--- config.mk ---
export PLATFORM = asap7
export DESIGN_NAME = mem_initiator
export DESIGN_NICKNAME = d
export VERILOG_FILES = /design/src/rtl/mem_pkg.sv /design/src/rtl/mem_init_timer.sv /design/src/rtl/mem_initiator.sv
export SDC_FILE = /design/constraint.sdc
export NUM_CORES = 1
export LEC_CHECK = 0
export ABC_AREA = 0
export ABC_CLOCK_PERIOD_IN_PS = 195
export BUFFER_PORTS_ARGS = -buffer_cell BUFx4_ASAP7_75t_R
export CAP_MARGIN = 10
export CORE_MARGIN = 1
export CORE_UTILIZATION = 47
export CORNER = TC
export CTS_BUF_LIST = BUFx4_ASAP7_75t_R BUFx8_ASAP7_75t_R
export CTS_CLUSTER_SIZE = 20
export DETAILED_ROUTE_END_ITERATION = 8
export HOLD_SLACK_MARGIN = 5.0
export PLACE_DENSITY = 0.79
export REMOVE_ABC_BUFFERS = 1
export SLEW_MARGIN = 0
export SYNTH_ARGS = -nofsm -noshare
export SYNTH_HDL_FRONTEND = slang
export SYNTH_SLANG_ARGS = --single-unit
--- constraint.sdc ---
# times in ps, capacitances in fF
create_clock -name clk -period 195 [get_ports clk]
set_input_delay 19.5 -clock clk [delete_from_list [all_inputs] [get_ports clk]]
set_output_delay 19.5 -clock clk [all_outputs]
set_load 5 [all_outputs]
--- src/rtl/mem_pkg.sv ---
`default_nettype none
// +--------------------------------------------------------------------------+
// | mem_pkg : shared types and default sizes for the memory block, its       |
// |           checker and the mem_initiator bus master.                      |
// | Revision: 1.0                                                            |
// +--------------------------------------------------------------------------+
package mem_pkg;

   localparam int MEM_WIDTH = 16;
   localparam int MEM_DEPTH = 64;

   typedef enum logic [1:0] {
      IDLE  = 2'd0,
      ISSUE = 2'd1,
      RESP  = 2'd2
   } mem_init_state_e;

endpackage
`default_nettype wire

--- src/rtl/mem_init_timer.sv ---
`default_nettype none
// +--------------------------------------------------------------------------+
// | mem_init_timer : counts ISSUE cycles without ready and flags the cycle   |
// |                  on whose closing edge the TIMEOUT-th miss would land.   |
// | Revision: 1.0                                                            |
// +--------------------------------------------------------------------------+
module mem_init_timer #(
   parameter int TIMEOUT = 15
) (
   input  logic clk,
   input  logic rst,
   input  logic clear_i,
   input  logic enable_i,
   output logic expired_o
);

   localparam int CNT_W = $clog2(TIMEOUT + 1);

   logic [CNT_W-1:0] count_q, count_d;

   always_comb begin
      count_d = count_q;
      if (clear_i) begin
         count_d = '0;
      end else if (enable_i && (count_q != CNT_W'(TIMEOUT))) begin
         count_d = count_q + 1'b1;
      end
   end

   always_ff @(posedge clk or negedge rst) begin
      if (!rst) begin
         count_q <= '0;
      end else begin
         count_q <= count_d;
      end
   end

   // Expiry fires on the edge that would take the count to TIMEOUT, so valid
   // is held for exactly TIMEOUT cycles before giving up.
   assign expired_o = enable_i && (count_q == CNT_W'(TIMEOUT - 1));

endmodule
`default_nettype wire

--- src/rtl/mem_initiator.sv ---
`default_nettype none
// +--------------------------------------------------------------------------+
// | mem_initiator : single-outstanding valid/ready bus master front end.     |
// | Optional ISSUE timeout enabled by defining MEM_INIT_TIMEOUT_EN.          |
// | Revision: 1.0                                                            |
// +--------------------------------------------------------------------------+
module mem_initiator
   import mem_pkg::*;
#(
   parameter int WIDTH      = MEM_WIDTH,
   parameter int DEPTH      = MEM_DEPTH,
   parameter int ADDR_WIDTH = $clog2(DEPTH),
   parameter int TIMEOUT    = 15
) (
   input  logic                  clk,
   input  logic                  rst,
   input  logic                  req_valid,
   output logic                  req_ready,
   input  logic                  req_wr,
   input  logic [ADDR_WIDTH-1:0] req_addr,
   input  logic [WIDTH-1:0]      req_wdata,
   output logic                  rsp_valid,
   input  logic                  rsp_ready,
   output logic                  rsp_wr,
   output logic [WIDTH-1:0]      rsp_rdata,
   output logic                  rsp_err,
   output logic                  valid,
   output logic                  wr_rd,
   output logic [ADDR_WIDTH-1:0] addr,
   output logic [WIDTH-1:0]      wdata,
   input  logic                  ready,
   input  logic [WIDTH-1:0]      rdata,
   output logic                  busy
);

   mem_init_state_e       state_q, state_d;
   logic                  req_ready_q, req_ready_d;
   logic                  valid_q, valid_d;
   logic                  wr_rd_q, wr_rd_d;
   logic [ADDR_WIDTH-1:0] addr_q, addr_d;
   logic [WIDTH-1:0]      wdata_q, wdata_d;
   logic                  rsp_valid_q, rsp_valid_d;
   logic                  rsp_wr_q, rsp_wr_d;
   logic [WIDTH-1:0]      rsp_rdata_q, rsp_rdata_d;
   logic                  rsp_err_q, rsp_err_d;
   logic                  timeout_expired;

`ifdef MEM_INIT_TIMEOUT_EN
   mem_init_timer #(
      .TIMEOUT (TIMEOUT)
   ) u_timer (
      .clk       (clk),
      .rst       (rst),
      .clear_i   (state_q != ISSUE),
      .enable_i  ((state_q == ISSUE) && !ready),
      .expired_o (timeout_expired)
   );
`else
   logic unused_timeout;
   assign unused_timeout  = (TIMEOUT > 0);
   assign timeout_expired = 1'b0;
`endif

   always_comb begin
      state_d     = state_q;
      valid_d     = valid_q;
      wr_rd_d     = wr_rd_q;
      addr_d      = addr_q;
      wdata_d     = wdata_q;
      rsp_valid_d = rsp_valid_q;
      rsp_wr_d    = rsp_wr_q;
      rsp_rdata_d = rsp_rdata_q;
      rsp_err_d   = rsp_err_q;
      case (state_q)
         IDLE: begin
            if (req_valid && req_ready_q) begin
               wr_rd_d = req_wr;
               addr_d  = req_addr;
               wdata_d = req_wdata;
               valid_d = 1'b1;
               state_d = ISSUE;
            end
         end
         ISSUE: begin
            // ready on the expiry edge still counts as a normal completion
            if (ready) begin
               valid_d     = 1'b0;
               rsp_valid_d = 1'b1;
               rsp_wr_d    = wr_rd_q;
               rsp_rdata_d = wr_rd_q ? '0 : rdata;
               rsp_err_d   = 1'b0;
               state_d     = RESP;
            end else if (timeout_expired) begin
               valid_d     = 1'b0;
               rsp_valid_d = 1'b1;
               rsp_wr_d    = wr_rd_q;
               rsp_rdata_d = '0;
               rsp_err_d   = 1'b1;
               state_d     = RESP;
            end
         end
         RESP: begin
            if (rsp_ready) begin
               rsp_valid_d = 1'b0;
               state_d     = IDLE;
            end
         end
         default: begin
            state_d = IDLE;
         end
      endcase
      req_ready_d = (state_d == IDLE);
   end

   always_ff @(posedge clk or negedge rst) begin
      if (!rst) begin
         state_q     <= IDLE;
         req_ready_q <= 1'b0;
         valid_q     <= 1'b0;
         wr_rd_q     <= 1'b0;
         addr_q      <= '0;
         wdata_q     <= '0;
         rsp_valid_q <= 1'b0;
         rsp_wr_q    <= 1'b0;
         rsp_rdata_q <= '0;
         rsp_err_q   <= 1'b0;
      end else begin
         state_q     <= state_d;
         req_ready_q <= req_ready_d;
         valid_q     <= valid_d;
         wr_rd_q     <= wr_rd_d;
         addr_q      <= addr_d;
         wdata_q     <= wdata_d;
         rsp_valid_q <= rsp_valid_d;
         rsp_wr_q    <= rsp_wr_d;
         rsp_rdata_q <= rsp_rdata_d;
         rsp_err_q   <= rsp_err_d;
      end
   end

   assign req_ready = req_ready_q;
   assign valid     = valid_q;
   assign wr_rd     = wr_rd_q;
   assign addr      = addr_q;
   assign wdata     = wdata_q;
   assign rsp_valid = rsp_valid_q;
   assign rsp_wr    = rsp_wr_q;
   assign rsp_rdata = rsp_rdata_q;
   assign rsp_err   = rsp_err_q;
   assign busy      = (state_q != IDLE);

endmodule
`default_nettype wire

--- asap7_excerpts/config.mk ---
# From asap7/config.mk (excerpt)
# A value set with ?= is a default, which the design's own settings replace.
export DONT_USE_CELLS          = *x1p*_ASAP7* *xp*_ASAP7*
export DONT_USE_CELLS          += SDF* ICG*
export IO_PLACER_H             ?= M4
export IO_PLACER_V             ?= M5
export MIN_ROUTING_LAYER       ?= M2
export MIN_CLK_ROUTING_LAYER   ?= M4
export MAX_ROUTING_LAYER       ?= M7
--- asap7_excerpts/tech.lef ---
# From asap7/lef/asap7_tech_1x_201209.lef (excerpt)
LAYER M1
  TYPE ROUTING ;
  DIRECTION VERTICAL ;
  PITCH 0.036 ;
  WIDTH 0.018 ;
END M1
LAYER M2
  TYPE ROUTING ;
  DIRECTION HORIZONTAL ;
  WIDTH 0.018 ;
  PITCH 0.045 0.036 ;
END M2
LAYER M3
  TYPE ROUTING ;
  DIRECTION VERTICAL ;
  PITCH 0.036 ;
  WIDTH 0.018 ;
END M3
LAYER M4
  TYPE ROUTING ;
  DIRECTION HORIZONTAL ;
  PITCH 0.048 ;
  WIDTH 0.024 ;
END M4
LAYER M5
  TYPE ROUTING ;
  DIRECTION VERTICAL ;
  PITCH 0.048 ;
  WIDTH 0.024 ;
END M5
LAYER M6
  TYPE ROUTING ;
  DIRECTION HORIZONTAL ;
  PITCH 0.064 ;
  WIDTH 0.032 ;
END M6
LAYER M7
  TYPE ROUTING ;
  DIRECTION VERTICAL ;
  PITCH 0.064 ;
  WIDTH 0.032 ;
  TYPE ROUTING ;
  DIRECTION VERTICAL ;
END M7
# From asap7/lef/asap7sc7p5t_28_R_1x_220121a.lef (excerpt)
SITE asap7sc7p5t
  CLASS CORE ;
  SIZE 0.054 BY 0.270 ;
END asap7sc7p5t
--- asap7_excerpts/setRC.tcl ---
# From asap7/setRC.tcl (excerpt)
# kohm/um and fF/um, for estimates until the routed wires are extracted.
set_layer_rc -layer M2 -resistance 4.62311E-02 -capacitance 1.84542E-01
set_layer_rc -layer M3 -resistance 3.63251E-02 -capacitance 1.53955E-01
set_layer_rc -layer M4 -resistance 2.03083E-02 -capacitance 1.89434E-01
set_layer_rc -layer M5 -resistance 1.93005E-02 -capacitance 1.71593E-01
set_layer_rc -layer M6 -resistance 1.18619E-02 -capacitance 1.76146E-01
set_layer_rc -layer M7 -resistance 1.25311E-02 -capacitance 1.47030E-01
set_wire_rc -signal -resistance 3.23151E-02 -capacitance 1.73323E-01
set_wire_rc -clock -resistance 5.13971E-02 -capacitance 1.44549E-01
--- asap7_excerpts/cells.lib ---
/* Excerpt of the cell library that the flow read, with its values unchanged. It holds, for a
   selection of cell families, the type with the most instances after synthesis. It also covers part
   of the worst setup path after synthesis. Delay tables are given for some arcs of that path, cut
   to the rows and columns near its slews and loads. Of an arc's conditions, only those that set its
   delay on the path are kept. All files have the units and conditions of the first. Other cells,
   attributes and tables are omitted. */
/* asap7/lib/NLDM/asap7sc7p5t_AO_RVT_TT_nldm_211120.lib.gz */
library (asap7sc7p5t_AO_RVT_TT_nldm_211120) {
  delay_model : table_lookup;
  capacitive_load_unit (1,ff);
  leakage_power_unit : "1pW";
  time_unit : "1ps";
  voltage_unit : "1V";
  input_threshold_pct_fall : 50;
  input_threshold_pct_rise : 50;
  nom_temperature : 25;
  nom_voltage : 0.7;
  output_threshold_pct_fall : 50;
  output_threshold_pct_rise : 50;
  slew_lower_threshold_pct_fall : 10;
  slew_lower_threshold_pct_rise : 10;
  slew_upper_threshold_pct_fall : 90;
  slew_upper_threshold_pct_rise : 90;
  operating_conditions (PVT_0P7V_25C) {
    process : 1;
    temperature : 25;
    voltage : 0.7;
  }
  lu_table_template (delay_template_7x7_x1) {
    variable_1 : input_net_transition;
    variable_2 : total_output_net_capacitance;
  }
  cell (AO21x1_ASAP7_75t_R) {
    area : 0.08748;
    pin (Y) {
      direction : output;
      function : "(A1 * A2) + (B)";
      timing () {
        related_pin : "A2";
        timing_sense : positive_unate;
        timing_type : combinational;
        cell_rise (delay_template_7x7_x1) {
          index_1 ("20, 40");
          index_2 ("0.72, 1.44, 2.88");
          values ( \
            "21.2231, 24.5057, 30.5382", \
            "25.2341, 28.6033, 34.7902" \
          );
        }
      }
    }
    pin (A1) {
      direction : input;
      capacitance : 0.556025;
      rise_capacitance : 0.556025;
      fall_capacitance : 0.547479;
    }
    pin (A2) {
      direction : input;
      capacitance : 0.57002;
      rise_capacitance : 0.57002;
      fall_capacitance : 0.56961;
    }
    pin (B) {
      direction : input;
      capacitance : 0.570737;
      rise_capacitance : 0.56451;
      fall_capacitance : 0.570737;
    }
  }
}
/* asap7/lib/NLDM/asap7sc7p5t_INVBUF_RVT_TT_nldm_220122.lib.gz */
library (asap7sc7p5t_INVBUF_RVT_TT_nldm_211120) {
  lu_table_template (delay_template_7x7_x1) {
    variable_1 : input_net_transition;
    variable_2 : total_output_net_capacitance;
  }
  cell (BUFx2_ASAP7_75t_R) {
    area : 0.0729;
    pin (Y) {
      direction : output;
      function : "A";
      timing () {
        related_pin : "A";
        timing_sense : positive_unate;
        timing_type : combinational;
        cell_rise (delay_template_7x7_x1) {
          index_1 ("10, 20, 40, 80");
          index_2 ("2.88, 5.76, 11.52, 23.04");
          values ( \
            "22.2233, 28.3809, 39.8884, 62.7182", \
            "25.515, 31.5351, 43.0399, 65.9169", \
            "31.04, 37.1229, 48.6769, 71.4952", \
            "38.488, 44.615, 56.2311, 79.1033" \
          );
        }
      }
    }
    pin (A) {
      direction : input;
      capacitance : 0.534279;
      rise_capacitance : 0.534279;
      fall_capacitance : 0.53423;
    }
  }
  cell (INVx1_ASAP7_75t_R) {
    area : 0.04374;
    leakage_power () {
      value : 51.1588;
    }
    pin (Y) {
      direction : output;
      function : "!A";
    }
    pin (A) {
      direction : input;
      capacitance : 0.619928;
      rise_capacitance : 0.619928;
      fall_capacitance : 0.619647;
    }
  }
}
/* asap7/lib/NLDM/asap7sc7p5t_OA_RVT_TT_nldm_211120.lib.gz */
library (asap7sc7p5t_OA_RVT_TT_nldm_211120) {
  lu_table_template (delay_template_7x7_x1) {
    variable_1 : input_net_transition;
    variable_2 : total_output_net_capacitance;
  }
  cell (OA21x2_ASAP7_75t_R) {
    area : 0.10206;
    pin (Y) {
      direction : output;
      function : "(A1 * B) + (A2 * B)";
      timing () {
        related_pin : "B";
        timing_sense : positive_unate;
        timing_type : combinational;
        when : "(A1 * !A2)";
        cell_rise (delay_template_7x7_x1) {
          index_1 ("10, 20");
          index_2 ("1.44, 2.88");
          values ( \
            "22.9436, 26.6196", \
            "25.2324, 28.9025" \
          );
        }
      }
    }
    pin (A1) {
      direction : input;
      capacitance : 0.554684;
      rise_capacitance : 0.547145;
      fall_capacitance : 0.554684;
    }
    pin (A2) {
      direction : input;
      capacitance : 0.584891;
      rise_capacitance : 0.583924;
      fall_capacitance : 0.584891;
    }
    pin (B) {
      direction : input;
      capacitance : 0.572654;
      rise_capacitance : 0.572654;
      fall_capacitance : 0.565111;
    }
  }
}
/* asap7/lib/NLDM/asap7sc7p5t_SEQ_RVT_TT_nldm_220123.lib */
library (asap7sc7p5t_SEQ_RVT_TT_nldm_220123) {
  lu_table_template (delay_template_7x7) {
    variable_1 : input_net_transition;
    variable_2 : total_output_net_capacitance;
  }
  cell (DFFASRHQNx1_ASAP7_75t_R) {
    area : 0.37908;
    leakage_power () {
      value : 288.555;
    }
    pin (QN) {
      direction : output;
      function : "IQN";
      timing () {
        related_pin : "CLK";
        timing_sense : non_unate;
        timing_type : rising_edge;
        cell_fall (delay_template_7x7) {
          index_1 ("5, 10");
          index_2 ("0.72, 1.44, 2.88");
          values ( \
            "52.3163, 58.133, 67.2161", \
            "54.0278, 59.8579, 68.9454" \
          );
        }
      }
    }
    pin (CLK) {
      direction : input;
      capacitance : 0.462899;
      rise_capacitance : 0.462899;
      fall_capacitance : 0.461096;
    }
    pin (D) {
      direction : input;
      capacitance : 0.561679;
      rise_capacitance : 0.561679;
      fall_capacitance : 0.558755;
    }
    pin (RESETN) {
      direction : input;
      capacitance : 0.73979;
      rise_capacitance : 0.73979;
      fall_capacitance : 0.737324;
    }
    pin (SETN) {
      direction : input;
      capacitance : 1.07945;
      rise_capacitance : 1.07724;
      fall_capacitance : 1.07945;
    }
    ff (IQN,IQNN) {
      clear : "!SETN";
      clocked_on : "CLK";
      next_state : "!D";
      preset : "!RESETN";
    }
  }
}
/* asap7/lib/NLDM/asap7sc7p5t_SIMPLE_RVT_TT_nldm_211120.lib.gz */
library (asap7sc7p5t_SIMPLE_RVT_TT_nldm_211120) {
  cell (AND4x1_ASAP7_75t_R) {
    area : 0.10206;
    leakage_power () {
      value : 92.1278;
    }
    pin (Y) {
      direction : output;
      function : "(A * B * C * D)";
    }
    pin (A) {
      direction : input;
      capacitance : 0.59462;
      rise_capacitance : 0.593463;
      fall_capacitance : 0.59462;
    }
    pin (B) {
      direction : input;
      capacitance : 0.552521;
      rise_capacitance : 0.552521;
      fall_capacitance : 0.541169;
    }
    pin (C) {
      direction : input;
      capacitance : 0.549304;
      rise_capacitance : 0.549304;
      fall_capacitance : 0.53609;
    }
    pin (D) {
      direction : input;
      capacitance : 0.567779;
      rise_capacitance : 0.567779;
      fall_capacitance : 0.554802;
    }
  }
}
# Use of the excerpt's cells after synthesis
[synth_cells_by_type] cell_type="INVx1" n=46 area_um2=2.012
[synth_cells_by_type] cell_type="DFFASRHQNx1" n=45 area_um2=17.059
[synth_cells_by_type] cell_type="AND4x1" n=23 area_um2=2.347
[synth_cells_by_type] cell_type="OA21x2" n=19 area_um2=1.939
[synth_cells_by_type] cell_type="BUFx2" n=13 area_um2=0.948
[synth_cells_by_type] cell_type="AO21x1" n=7 area_um2=0.612
[synth_cells_by_type] cell_type="other types (17)" n=72 area_um2=6.882
[synth_cells_by_type] cell_type="total" n=225 area_um2=31.799

# Cell delays on the worst setup path before layout
# Ideal clock, no wire load.
[synth_launch] path_kind="register to register" launch_clock_arrival_ps=0.0
[synth_path_arcs] cell_type="DFFASRHQNx1" pins="CLK -> QN" edges="rise -> fall" input_transition_ps=0.0 load_fF=1.20 cell_delay_ps=54.5
[synth_path_arcs] cell_type="BUFx6f" pins="A -> Y" edges="fall -> fall" input_transition_ps=25.6 load_fF=5.76 cell_delay_ps=25.2
[synth_path_arcs] cell_type="NAND2x1" pins="A -> Y" edges="fall -> rise" input_transition_ps=11.6 load_fF=1.65 cell_delay_ps=16.6
[synth_path_arcs] cell_type="BUFx3" pins="A -> Y" edges="rise -> rise" input_transition_ps=21.6 load_fF=5.41 cell_delay_ps=26.9
[synth_path_arcs] cell_type="BUFx2" pins="A -> Y" edges="rise -> rise" input_transition_ps=20.2 load_fF=6.11 cell_delay_ps=32.3
[synth_path_arcs] cell_type="AO21x1" pins="A2 -> Y" edges="rise -> rise" input_transition_ps=30.5 load_fF=0.57 cell_delay_ps=22.6
[synth_path_arcs] cell_type="OA21x2" pins="B -> Y" edges="rise -> rise" input_transition_ps=10.8 load_fF=0.56 cell_delay_ps=20.9
[synth_path_end] t_arrival_ps=198.9 required_time_ps=176.0 setup_slack_ps=-22.9

==> metrics.md <==
| Metric | Value |
|---|---|
| Post-Syn Area per Cell | `about 0.14 µm²` |
| Critical path arrival | `192 ps` |
| Final hold slack | `6.96 ps` |
| Routed Antenna Nets | `0` |
| HPWL Detailed | `508 µm` |
| 1st-pass router iterations | `3` |
| Final Hold Violating Endpoints | `0` |
| Slew Limit Fails | `0` |
| Drt wl/cell | `roughly 1.7 µm` |
| DRC viols | `0` |
| Top cells by area, synth | `DFFASRHQNx1 (54%), AND4x1 (7.4%), INVx1 (6.3%), AO21x2 (6.1%), OA21x2 (6.1%)` |
| Tot GR Track Use | `under 10%` |
| CTS Buf Count | `5` |
| Least-Margin Pin Slew | `200 ps` |
| Crit path launch type | `register` |
| Row cnt | `30` |
| Post-synth top area cell | `DFFASRHQNx1` |
| Status | `finished, violations left` |
| Failing checks | `setup timing` |
| Critical Path Fanout Max | `2` |
| Max_cap viols | `0` |
| Setup violators final | `31` |
| Tmin final | `about 210 ps` |
| Core Region | `between 60 and 70 µm²` |
| Netlist Area Pre-Place | `31.8 µm²` |
| CP endpoint kind | `output pin` |
| Ant diodes | `0` |
| DR WL M3 | `just under 400 µm` |
| Final Core Density | `approximately 74%` |
| Class of the worst hold path | `input pin to register` |
| CTS tree | `built` |
| Die ar. | `between 100 and 150 µm²` |
| Pwr dens | `a little under 40000 nW/µm²` |
| Die X-Extent | `10.2 µm` |
| Setup TNS | `-145 ps` |
| Placed Cells | `between 400 and 500` |
| Max VDD drop | `~0.01 V` |
| Final setup margin | `-16.2 ps` |
| F_max | `between 4 and 5 GHz` |
| IO Count | `~90` |
| Gpl congestion | `~0.52` |
| Area grow syn2layout | `54.1%` |
| Root Buffer | `BUFx4` |
| Initial DRC Count | `40` |
| Initial Util | `~48%` |
| Synth Warn # | `1` |
| Slew headroom | `~37%` |
| Number of synthesized register bits | `45` |
| Die height | `10.2 µm` |
| Clock sinks | `between 40 and 50` |
| Leakage | `38.0 nW` |
| Setup CP Type | `register to output pin` |
| First-pass GRT wire length | `between 1000 and 1500 µm` |
| Unrepaired setup endpoints after global routing | `true` |
| Pin count of the biggest net entering global routing | `46` |
| Wire length on M4 | `70 µm` |
| Via count | `~2700` |
| Count of non-filler cells in the finished layout | `between 400 and 500` |
| DR top layer | `M5` |
| Wl on M2 | `235 µm` |
| Maximum root-to-sink buffer count | `2` |
| Seq/Total Area, Yosys | `~54%` |
| Fin crit share | `108%` |
| Total gr overflow | `0` |
| Vias in the first global route | `around 2600` |
| Reg clk slew, reported paths | `26 ps` |
| Wirelength, routed | `between 700 and 800 µm` |
| Vias/cell | `a little under 6` |
| Worst Path Required | `around 180 ps` |
| Distinct cells, synth | `23` |
| CTS HTree Levels | `2` |
| Final setup skew | `about 4.2 ps` |
| IO buf count | `87` |
| Clock latency on the worst-skew pair | `roughly 57 ps` |
| Dpl cell area | `44.4 µm²` |
| Layout fillers | `338` |
| Finished Cell Area | `49.0 µm²` |
| Yosys top cell area share | `between 50% and 60%` |
| Proportion of layout cells with a drive suffix above 1 | `52.5%` |
| Syn Inst Count | `around 230` |
| Nets | `~440` |
[through the flow]
step	total power [W]	setup WS (ps)
2_1_floorplan	0.00123	-107
3_3_place_gp	0.00162	-2.68
3_5_place_dp	0.00163	-5.54
4_1_cts	0.00184	-16.7
5_1_grt	0.00196	-22.4
6_report	0.00190	-16.2
[layout make-up]
class                   count  area [µm²]  share of cell area [%]
flip-flops and latches     45        17.1                    34.8
repair buffers            139        14.0                    28.6
multi-input cells         113        11.1                    22.6
inverters                  47        2.14                    4.38
tie cells                  46        2.01                    4.11
well taps                  60        1.75                    3.57
clock buffers               7       0.860                    1.76
clock inverters             1      0.0583                   0.119
[synthesized netlist by cell type]
cell / count
TIELOx1: 1
AO21x1: 7
NOR2x1: 3
OR3x2: 1
AND4x1: 23
BUFx2: 13
AOI21x1: 1
TIEHIx1: 1
OR3x1: 17
NAND2x1: 2
BUFx6f: 3
BUFx3: 1
INVx1: 46
BUFx4f: 1
OA21x2: 19
AO21x2: 19
AND3x1: 2
DFFASRHQNx1: 45
OAI21x1: 1
INVx4: 1
AND2x4: 1
AND2x2: 16
AOI22x1: 1
[power by group]
group | switching (W) | internal (W) | total, W
sequential | 0.0000471 | 0.000471 | 0.000518
clock | 0.0000850 | 0.0000820 | 0.000167
combinational | 0.000616 | 0.000598 | 0.00121
total | 0.000748 | 0.00115 | 0.00190
[sequential cells by signal, indices dropped and copies added (netlist names)]
signal,count
rsp_rdata,16
wdata,16
addr,6
state_q,2
req_ready,1
rsp_valid,1
rsp_wr,1
valid,1
wr_rd,1
[kinds of logic after synthesis]
logic type	after synthesis	synth area share (%)
AO/OA/AOI/OAI	48	15.3
buffers and inverters	65	11.6
flip-flops	45	53.6
other	2	0.275
AND/OR/NAND/NOR	65	19.2
[per-layer routing]
metal	vias to the layer above	global-route usage (%)
M2	1383	17.0
M7	-	0
M6	0	0
M1	1020	-
M5	0	4.55
M3	177	18.7
M4	76	2.76
[critical path: stages (launching register included)]
cell and delay (ps):
DFFASRHQNx1 67, AND2x4 29, INVx4 8, BUFx6f 15, BUFx6f 17
[final timing paths]
kind                             from       endpoint  slack (ps)  cells past startpoint
max                        state_q[0]           busy         -16                      4
min                         rsp_ready     state_q[1]           7                      4
max in group asynchronous         rst  rsp_rdata[12]         119                      3
min reg2reg                   addr[3]        addr[3]          69                      2
min in group asynchronous         rst      wdata[13]          32                      3
max reg2reg                state_q[1]        addr[4]          -9                      5
[cell usage in the layout (no fill, tap or decap), drive strengths merged, types with 3 or more instances in the layout]
cell       netlist  final
BUF             18    146
INV             47     48
DFFASRHQN       45     45
TIEHI            1     45
AO21            26     26
AND4            23     23
OA21            19     19
OR3             18     18
AND2            17     17
NOR2             3      3
[timing repair]
item	CTS	global route
pin swaps	2	5
endpoints found under the hold margin	70	0
setup buffers	6	4
hold buffers	26	0
resized for setup	13	18
cloned	0	5
setup endpoints to repair	23	46
Note: power is estimated with default switching activity, not from simulation.
